[config.mk]
export PLATFORM = ihp-sg13g2
export DESIGN_NAME = dlfloat_mac_host_link_flat
export DESIGN_NICKNAME = d
export VERILOG_FILES = /design/src/rtl/dlfloat_pkg.sv /design/src/rtl/dlfloat_mac_host_link_if.sv /design/src/rtl/byte_deser.sv /design/src/rtl/dlfloat_mac_host_link.sv /design/src/flat_wrapper.sv
export SDC_FILE = /design/constraint.sdc
export NUM_CORES = 1
export LEC_CHECK = 0
export BUFFER_PORTS_ARGS = -buffer_cell sg13g2_buf_2
export CELL_PAD_IN_SITES_DETAIL_PLACEMENT = 0
export CELL_PAD_IN_SITES_GLOBAL_PLACEMENT = 2
export CORE_ASPECT_RATIO = 0.8
export CORE_MARGIN = 25
export CORE_UTILIZATION = 31
export CTS_CLUSTER_SIZE = 8
export DETAILED_ROUTE_END_ITERATION = 7
export GPL_ROUTABILITY_DRIVEN = 0
export PLACE_DENSITY = 0.86
export RECOVER_POWER = 100
export SYNTH_ARGS = -nofsm -noshare
export SYNTH_HDL_FRONTEND = slang
export SYNTH_SLANG_ARGS = --single-unit
[constraint.sdc]
create_clock -name clk -period 1.1 [get_ports clk]
set_clock_uncertainty 0.05 [all_clocks]
set_input_delay 0.11 -clock clk [delete_from_list [all_inputs] [get_ports clk]]
set_output_delay 0.11 -clock clk [all_outputs]
set_load 0.02 [all_outputs]
[src/rtl/dlfloat_pkg.sv]
// Shared DLFloat16 constants, link FSM encoding and operand-pair struct for the MAC host link.
// Pure declarations: no latency and no flow control of its own.
package dlfloat_pkg;

  localparam int DLF_W    = 16;
  localparam int EXP_W    = 6;
  localparam int MAN_W    = 9;
  localparam int EXP_BIAS = 31;

  localparam logic [DLF_W-1:0] DLF_NAN  = 16'hFFFF;
  localparam logic [DLF_W-1:0] DLF_ZERO = 16'h0000;
  localparam logic [DLF_W-1:0] DLF_ONE  = {1'b0, EXP_W'(EXP_BIAS), MAN_W'(0)};

  // Wait counter must hold WAIT_CYC-1 for the largest legal WAIT_CYC (63).
  localparam int CNT_W = 6;

  typedef enum logic [2:0] {
    ST_IDLE,
    ST_SEND_A,
    ST_SEND_B,
    ST_WAIT,
    ST_CAP_LO,
    ST_CAP_HI,
    ST_RESP
  } link_state_e;

  typedef struct packed {
    logic [DLF_W-1:0] a;
    logic [DLF_W-1:0] b;
  } dlf_pair_t;

  function automatic logic [DLF_W-1:0] dlf_join(input logic [7:0] hi, input logic [7:0] lo);
    return {hi, lo};
  endfunction

  function automatic logic dlf_is_nan(input logic [DLF_W-1:0] x);
    return x == DLF_NAN;
  endfunction

endpackage

[src/rtl/dlfloat_mac_host_link_if.sv]
// Request / response / pin bundle between the host harness (master) and the MAC link controller (slave).
// Wires only: no latency; request and response use valid/ready, pins are free-running.
interface dlfloat_mac_host_link_if;
  import dlfloat_pkg::*;

  logic             req_valid;
  logic             req_ready;
  logic [DLF_W-1:0] req_a;
  logic [DLF_W-1:0] req_b;

  logic [DLF_W-1:0] pin_data;
  logic [7:0]       pin_byte;

  logic             rsp_valid;
  logic             rsp_ready;
  logic [DLF_W-1:0] rsp_data;

  logic             phase;

  modport master (
    output req_valid, req_a, req_b, rsp_ready, pin_byte,
    input  req_ready, pin_data, rsp_valid, rsp_data, phase
  );

  modport slave (
    input  req_valid, req_a, req_b, rsp_ready, pin_byte,
    output req_ready, pin_data, rsp_valid, rsp_data, phase
  );

endinterface

[src/rtl/byte_deser.sv]
// Phase-qualified capture of the MAC's low (phase 1) and high (phase 0) result bytes.
// One-cycle capture per byte; done pulses the cycle after the high byte lands; no backpressure.
module byte_deser
  import dlfloat_pkg::*;
(
  input  logic             clk,
  input  logic             rst,
  input  logic             phase,
  input  logic             lo_en,
  input  logic             hi_en,
  input  logic [7:0]       pin_byte,
  output logic [DLF_W-1:0] word,
  output logic             done
);

  logic [7:0] lo_q, lo_d;
  logic [7:0] hi_q, hi_d;
  logic       done_q, done_d;

  // Enables are additionally gated by phase so a mistimed strobe cannot grab the wrong byte.
  always_comb begin
    lo_d   = lo_q;
    hi_d   = hi_q;
    done_d = 1'b0;
    if (lo_en && phase) begin
      lo_d = pin_byte;
    end
    if (hi_en && !phase) begin
      hi_d   = pin_byte;
      done_d = 1'b1;
    end
  end

  always_ff @(posedge clk) begin
    if (rst) begin
      lo_q   <= 8'h00;
      hi_q   <= 8'h00;
      done_q <= 1'b0;
    end else begin
      lo_q   <= lo_d;
      hi_q   <= hi_d;
      done_q <= done_d;
    end
  end

  assign word = dlf_join(hi_q, lo_q);
  assign done = done_q;

endmodule

[src/rtl/dlfloat_mac_host_link.sv]
// Host-side link: serialises one (a,b) pair onto the MAC pins in A/B phase order and returns the 16-bit result.
// Accept-to-rsp_valid = WAIT_CYC+5 (+1 when WAIT_CYC is odd); one transaction in flight, RESP holds until rsp_ready.
module dlfloat_mac_host_link
  import dlfloat_pkg::*;
#(
  parameter int WAIT_CYC = 6
) (
  input  logic                   clk,
  input  logic                   rst,
  dlfloat_mac_host_link_if.slave link
);

  link_state_e       state_q, state_d;
  logic              phase_q, phase_d;
  dlf_pair_t         pair_q, pair_d;
  logic [CNT_W-1:0]  cnt_q, cnt_d;

  logic              lo_en;
  logic              hi_en;
  logic              deser_done;
  logic [DLF_W-1:0]  deser_word;

  always_ff @(posedge clk) begin
    if (rst) begin
      state_q <= ST_IDLE;
      phase_q <= 1'b0;
      pair_q  <= '0;
      cnt_q   <= '0;
    end else begin
      state_q <= state_d;
      phase_q <= phase_d;
      pair_q  <= pair_d;
      cnt_q   <= cnt_d;
    end
  end

  // The phase free-runs so it stays locked to the MAC's own wrappers, which share our reset.
  always_comb begin
    state_d = state_q;
    phase_d = ~phase_q;
    pair_d  = pair_q;
    cnt_d   = cnt_q;
    unique case (state_q)
      ST_IDLE: begin
        if (link.req_valid && phase_q) begin
          pair_d  = '{a: link.req_a, b: link.req_b};
          state_d = ST_SEND_A;
        end
      end
      ST_SEND_A: state_d = ST_SEND_B;
      ST_SEND_B: begin
        cnt_d   = CNT_W'(WAIT_CYC - 1);
        state_d = ST_WAIT;
      end
      ST_WAIT: begin
        // The low byte is sampled on the edge leaving the last phase-1 WAIT cycle.
        if (cnt_q != '0) begin
          cnt_d = cnt_q - CNT_W'(1);
        end else if (phase_q) begin
          state_d = ST_CAP_LO;
        end
      end
      ST_CAP_LO: state_d = ST_CAP_HI;
      ST_CAP_HI: state_d = deser_done ? ST_RESP : ST_IDLE;
      ST_RESP: begin
        if (link.rsp_ready) begin
          state_d = ST_IDLE;
        end
      end
      default: state_d = ST_IDLE;
    endcase
  end

  always_comb begin
    link.req_ready = (state_q == ST_IDLE) && phase_q;
    link.rsp_valid = (state_q == ST_RESP);
    link.rsp_data  = (state_q == ST_RESP) ? deser_word : DLF_ZERO;
    link.phase     = phase_q;
    lo_en          = (state_q == ST_WAIT) && (cnt_q == '0) && phase_q;
    hi_en          = (state_q == ST_CAP_LO);
    unique case (state_q)
      ST_SEND_A: link.pin_data = pair_q.a;
      ST_SEND_B: link.pin_data = pair_q.b;
      default:   link.pin_data = DLF_ZERO;
    endcase
  end

  byte_deser u_deser (
    .clk      (clk),
    .rst      (rst),
    .phase    (phase_q),
    .lo_en    (lo_en),
    .hi_en    (hi_en),
    .pin_byte (link.pin_byte),
    .word     (deser_word),
    .done     (deser_done)
  );

endmodule

[src/flat_wrapper.sv]
// flat-port wrapper written by rule: the top's interface ports become plain ports
module dlfloat_mac_host_link_flat import dlfloat_pkg::*;
#(
  parameter int WAIT_CYC = 6
)
  (clk, rst, link_req_valid, link_req_a, link_req_b, link_rsp_ready, link_pin_byte, link_req_ready, link_pin_data, link_rsp_valid, link_rsp_data, link_phase);
  dlfloat_mac_host_link_if link_i ();
  input  logic clk;
  input  logic rst;
  input wire logic [$bits(link_i.req_valid)-1:0] link_req_valid;
  input wire logic [$bits(link_i.req_a)-1:0] link_req_a;
  input wire logic [$bits(link_i.req_b)-1:0] link_req_b;
  input wire logic [$bits(link_i.rsp_ready)-1:0] link_rsp_ready;
  input wire logic [$bits(link_i.pin_byte)-1:0] link_pin_byte;
  output wire logic [$bits(link_i.req_ready)-1:0] link_req_ready;
  output wire logic [$bits(link_i.pin_data)-1:0] link_pin_data;
  output wire logic [$bits(link_i.rsp_valid)-1:0] link_rsp_valid;
  output wire logic [$bits(link_i.rsp_data)-1:0] link_rsp_data;
  output wire logic [$bits(link_i.phase)-1:0] link_phase;
  assign link_i.req_valid = link_req_valid;
  assign link_i.req_a = link_req_a;
  assign link_i.req_b = link_req_b;
  assign link_i.rsp_ready = link_rsp_ready;
  assign link_i.pin_byte = link_pin_byte;
  assign link_req_ready = link_i.req_ready;
  assign link_pin_data = link_i.pin_data;
  assign link_rsp_valid = link_i.rsp_valid;
  assign link_rsp_data = link_i.rsp_data;
  assign link_phase = link_i.phase;
  dlfloat_mac_host_link #(.WAIT_CYC(WAIT_CYC)) u_core (.clk(clk), .rst(rst), .link(link_i));
endmodule
==> out/results.txt, run 1 <==
Setup slack, reg-to-reg - -120 ps
Yosys warns - 1
DR DRC count - 0
Pwr dens - 740 nW/um^2
Clock sinks - 59
Crit. End Element - output pin
Hold depth - 4
FF+latch area - 2890 um^2
Cells after synthesis - 337
Die Height - 168 um
Final Cycle Share - 1.19
Sequential-to-total area share from yosys stat - 0.532
Total power - 6.69 mW
Fillers - 921
Largest net degree at the start of global routing - 17
Port bufs - 78
Root buffer cell - buf_8
Worst-path clk slew - 30 ps
RSZ-0062 raised after global routing - true
R2r worst-path depth - 7
Vias in the first global route - 3179
Crit path time final - 1310 ps
End of the critical path - link_rsp_data[9]
Max Cap Violations - 0
Worst-path fanout max - 7
DP Cell Count - 510
FF-to-FF End - u_core.u_deser.lo_q[3]
Post-route insts no fill - 591
Multi-input gate area - 2310 um^2
TritonCTS clock tree - done
Hold Violations, Final - 0
Tap Count - 0
Area share of the largest cell type after synthesis - 0.532
Slowest cell on the critical path - dfrbpq_1
Place WS - -30.4 ps
Worst path max stage delay - 250 ps
Skew-Pair Late Insertion Delay - 300 ps
Initial Util - 0.325
Drt total wl - 13.4 mm
Drt wl/cell - 22.7 um
Violated checks - fanout limit, setup timing
Detail Route Antenna Nets - 0
CP arrival - 1150 ps
Aggregate global routing overflow - 0
Share of layout cells above drive strength 1 - 0.259
CP required - 940 ps
Die area - 33400 um^2
LEAKAGE - 563 nW
Total GRT Usage - 0.0552
Synthesized cell area - 5430 um^2
Max-fanout violation count - 1
Max_slew headroom - 0.922
Status - finished with violations
Die X - 198 um
Synth top area cells - dfrbpq_1, nand2_1, a21oi_1
Top_reg_cell synth - dfrbpq_1
Num rows - 30
Max clock buf depth - 2
First-pass DRT Iterations - 4
Final HPWL DP - 10.1 mm
Cell variety after synth - 28
Final nets - 632
Fin worst setup slack - -210 ps
Worst setup path startpoint - u_core.state_q[2]
Syn-to-layout area delta - 66.4%
Post-synth top cells - nand2_1, dfrbpq_1, a21oi_1, nor2_1, and2_1
FMAX - 763 MHz
H-tree levels - 4
CP Cell Sequence - nand2b_1 > nor2_2 > buf_2 > and2_1 > buf_8
Syn Area/Cell - 16.1 um^2
Cell with the most instances after synthesis - nand2_1
Slew Limit Fails - 0
Vias - 2972
Design Area, Final - 9040 um^2
Area of the core - 16700 um^2
Setup violators final - 74
Initial antenna violation count - 0
Hold Crit Class - in2reg
Peak VDD IR - 32.3 mV
Critical path class - reg2out
Ant diodes - 0
Yosys top cell by area - dfrbpq_1
Final Util - 0.541
Reg-to-Reg Start - u_core.state_q[1]
Iteration-0 DRC Markers - 129
I/O Pins - 79
DR vias/cell - 5.03
Register bit count reported by yosys - 59
Worst-margin pin slew - 196 ps
First-pass GRT wire length - 20.8 mm
Num CTS Buffers - 17
Startpoint types - flip-flop
Area post-placement - 6810 um^2
[metrics by stage]
| stage | setup TNS, ps | hold WS (ps) |
|---|---|---|
| 6_report | -8290 | 35.1 |
| 5_1_grt | -15780 | 21.3 |
| 4_1_cts | -5170 | 32.6 |
| 3_5_place_dp | -98.4 | 234 |
| 3_3_place_gp | -87.8 | 233 |
| 2_1_floorplan | 0 | 166 |
[how the worst min path moves through the flow]
stage | from | to | slack (ps)
floorplan | link_req_b[0] | u_core.pair_q[0] | 170
global placement | link_req_b[15] | u_core.pair_q[15] | 230
detailed placement | link_req_a[5] | u_core.pair_q[21] | 230
CTS | link_req_valid | u_core.state_q[1] | 30
global route | link_req_valid | u_core.state_q[1] | 20
finish | link_req_valid | u_core.state_q[1] | 40
[per-layer routing]
layer	routed length, um	global-route usage
Metal2	7690	0.140
Metal3	5490	0.0863
Metal4	212	0.000265
Metal5	0	0
[final cells by class]
| class | count | area share |
|---|---|---|
| clock buffer | 17 | 0.0828 |
| clock inverter | 5 | 0.00301 |
| inverter | 5 | 0.00381 |
| multi-input combinational | 248 | 0.255 |
| sequential | 59 | 0.320 |
| tie | 59 | 0.0473 |
| timing repair buffer | 198 | 0.288 |
[state kept, by name, summed over array words and instances, names as in the netlist]
signal and flops:
u_core.cnt_q 6, u_core.link.phase 1, u_core.pair_q 32, u_core.state_q 3
u_core.u_deser.done 1, u_core.u_deser.hi_q 8, u_core.u_deser.lo_q 8
[critical path: cells and delay by family, from the launching register on]
| family | cells | cell delay [ps] |
|---|---|---|
| buffers and inverters | 2 | 230 |
| flip-flops | 1 | 250 |
| AND/OR/NAND/NOR | 3 | 380 |
[kinds of logic after synthesis]
kind of cell | share of synthesized area
and+or+nand+nor | 0.250
AOI/OAI and AO/OA | 0.135
DFF | 0.532
buffers and inverters | 0.0548
muxes | 0.0267
other | 0.00134
[cell usage in the layout (no fill, tap or decap), types with 4 or more instances in the layout]
cell           count
a22oi_1           16
dfrbpq_1          57
nor2b_1           11
buf_2             65
inv_1              8
buf_16            16
buf_8             41
buf_1             49
nor2_1            17
and2_2             4
nor3_1             4
a21oi_1           47
o21ai_1            7
nand2_1           70
tiehi             59
mux2_1             8
nand2_2            6
dlygate4sd3_1     41
and2_1            17
nand2b_1          12
nor2_2             7
[what timing repair did]
| item | in CTS | in global routing |
|---|---|---|
| hold buffers | 41 | 0 |
| resized for setup | 48 | 41 |
| setup endpoints to repair | 45 | 82 |
| setup buffers | 7 | 12 |
| pin swaps | 30 | 14 |
| endpoints found under the hold margin | 40 | 0 |
[where the power goes]
part           internal, mW  switching (mW)  total, mW
clock network          2.18           0.806       2.99
logic                 0.373           0.293      0.665
registers              3.01          0.0306       3.04
Note: power is estimated with default switching activity, not from simulation.
==> run 2: changes to the inputs <==
Settings changed: CTS_CLUSTER_DIAMETER set to 120, TNS_END_PERCENT set to 50.
==> run 2 against run 1 <==
The run still ends with fanout limit, setup timing unresolved. Die area unchanged. Final cell count decreased by 1.0%. Setup slack improved by 13 ps. Clock-buffer cell count unchanged. Combinational power decreased by 4.1%. Via count decreased by 0.74%. Routed wire length decreased by 0.46%. Critical path type unchanged. Critical endpoint is now link_pin_data[1].
==> out/results.txt, run 2 (synthesized netlist as in run 1, its figures left out) <==
Tap Count - 0 (unchanged)
R2r worst-path depth - 7 (unchanged)
Vias in the first global route - 3165 (was 3179)
DR DRC count - 0 (unchanged)
Crit. End Element - output pin (unchanged)
First-pass GRT wire length - 20.7 mm (was 20.8 mm)
H-tree levels - 4 (unchanged)
Vias - 2950 (was 2972)
Max clock buf depth - 2 (unchanged)
Setup violators final - 49 (was 74)
Max-fanout violation count - 1 (unchanged)
Worst setup path startpoint - u_core.state_q[0] (was u_core.state_q[2])
Final nets - 626 (was 632)
TritonCTS clock tree - done (unchanged)
Post-route insts no fill - 585 (was 591)
Worst-path clk slew - 30 ps (about the same)
CP arrival - 1140 ps (was 1150 ps)
DP Cell Count - 510 (unchanged)
Aggregate global routing overflow - 0 (unchanged)
Worst-margin pin slew - 244 ps (was 196 ps)
Hold Violations, Final - 0 (unchanged)
RSZ-0062 raised after global routing - true (unchanged)
Max Cap Violations - 0 (unchanged)
Violated checks - fanout limit, setup timing (unchanged)
WL Metal2 - 7.54 mm (was 7.69 mm)
Num rows - 30 (unchanged)
Hold path endpoint - u_core.state_q[1] (unchanged)
Worst-path fanout max - 6 (was 7)
Hold Crit Class - in2reg (unchanged)
Max reg flops - 32 (unchanged)
Total GRT Usage - 0.0549 (was 0.0552)
Root buffer cell - buf_8 (unchanged)
Hold depth - 4 (unchanged)
Drt total wl - 13.3 mm (was 13.4 mm)
Final Cycle Share - 1.18 (was 1.19)
Status - finished with violations (unchanged)
I/O Pins - 79 (unchanged)
Die X - 198 um (unchanged)
Syn-to-layout area delta - 64.2% (was 66.4%)
Skew-Pair Late Insertion Delay - 300 ps (about the same)
Final HPWL DP - 10.1 mm (unchanged)
First-pass DRT Iterations - 4 (unchanged)
LEAKAGE - 565 nW (was 563 nW)
Startpoint types - flip-flop (unchanged)
Critical path class - reg2out (unchanged)
Reg-to-Reg Start - u_core.state_q[1] (unchanged)
Pwr dens - 747 nW/um^2 (was 740 nW/um^2)
FMAX - 771 MHz (was 763 MHz)
DR WL Metal4 - 303 um (was 212 um)
Setup slack, reg-to-reg - -80 ps (was -120 ps)
Area of the core - 16700 um^2 (unchanged)
Slew Limit Fails - 0 (unchanged)
Die area - 33400 um^2 (unchanged)
Hold Startpoint - link_req_valid (unchanged)
Peak VDD IR - 16.7 mV (was 32.3 mV)
Ant diodes - 0 (unchanged)
Most frequent cells in the layout - nand2_1, buf_2, tiehi (unchanged)
Drt wl/cell - 22.8 um (was 22.7 um)
FF-to-FF End - u_core.u_deser.lo_q[3] (unchanged)
Largest net degree at the start of global routing - 17 (unchanged)
Fin worst setup slack - -197 ps (was -210 ps)
Max_slew headroom - 0.903 (was 0.922)
Most flop-heavy register - u_core.pair_q (unchanged)
Num CTS Buffers - 17 (unchanged)
Die Height - 168 um (unchanged)
Most common cell after layout, fill and taps aside - nand2_1 (unchanged)
Final Util - 0.534 (was 0.541)
Initial antenna violation count - 0 (unchanged)
Regs by FF count - u_core.pair_q (32), u_core.u_deser.hi_q (8), u_core.u_deser.lo_q (8) (unchanged)
Detail Route Antenna Nets - 0 (unchanged)
Clock sinks - 59 (unchanged)
Iteration-0 DRC Markers - 152 (was 129)
Top sig layer - Metal4 (unchanged)
CP required - 940 ps (about the same)
Initial Util - 0.325 (unchanged)
Share of layout cells above drive strength 1 - 0.250 (was 0.259)
Crit path time final - 1300 ps (was 1310 ps)
DR vias/cell - 5.04 (was 5.03)
Port bufs - 78 (unchanged)
Metal3 Wirelength - 5.49 mm (about the same)
run 2: changes by cell type in the layout (fill, tap and decap cells not counted), moves of 2 or more:
cell     change
buf_1        -5
a21oi_2      -3
nand2_2      -5
buf_8        -4
buf_4        +2
nand2_1      +5
a21oi_1      +3
run 2: worst max path at each step:
stage	to	cells after the start	slack, ps
after floorplan	u_core.u_deser.lo_q[0]	5	3
after global placement	u_core.pair_q[11]	6	-10
after detailed placement	u_core.u_deser.lo_q[3]	5	-30
after CTS	link_pin_data[9]	7	-190
after global routing	link_pin_data[1]	7	-320
final	link_pin_data[1]	7	-200
run 2: area by class of cell:
class | count | area, um^2
Fill cell | 941 | 7790
Sequential cell | 59 | 2900
Timing Repair Buffer | 192 | 2510
Multi-Input combinational cell | 248 | 2280
Clock buffer | 17 | 749
Tie cell | 59 | 428
Inverter | 5 | 34.5
Clock inverter | 5 | 27.2
run 2: per-stage QoR:
stage / setup TNS [ps] / power (mW) / setup WS [ps] / hold slack, ps / instance area [um^2]
4_1_cts: -5450 / 6.66 / -193 / 32.6 / 8630
6_report: -6290 / 6.67 / -197 / 39.3 / 8920
3_3_place_gp: -87.8 / 3.48 / -14.4 / 233 / 6810
2_1_floorplan: 0 / 3.30 / 3.04 / 166 / 5860
3_5_place_dp: -98.4 / 3.48 / -30.4 / 234 / 6810
5_1_grt: -13310 / 6.88 / -316 / 31.2 / 8920
run 2: per-layer routing:
| layer | track usage | vias to the layer above |
|---|---|---|
| Metal1 | - | 1617 |
| Metal3 | 0.0860 | 50 |
| Metal5 | 0 | - |
| Metal2 | 0.139 | 1283 |
| Metal4 | 0.000265 | 0 |
run 2: what timing repair did:
item | in CTS | in global routing
hold endpoints to repair | 40 | 0
setup buffers | 5 | 7
setup endpoints to repair | 45 | 82
resized for setup | 38 | 38
pin swaps | 26 | 16
hold buffers | 41 | 0
run 2: power breakdown:
part	internal, mW	switching (mW)
clock network	2.18	0.806
registers	3.01	0.0304
logic	0.353	0.285
run 2: worst max-delay path, cell delays in order (launching register included):
cell      delay, ps
dfrbpq_2        230
buf_8           100
inv_4            20
nor2_2          120
buf_8           120
a22oi_1          70
nor2_1           70
buf_2           110
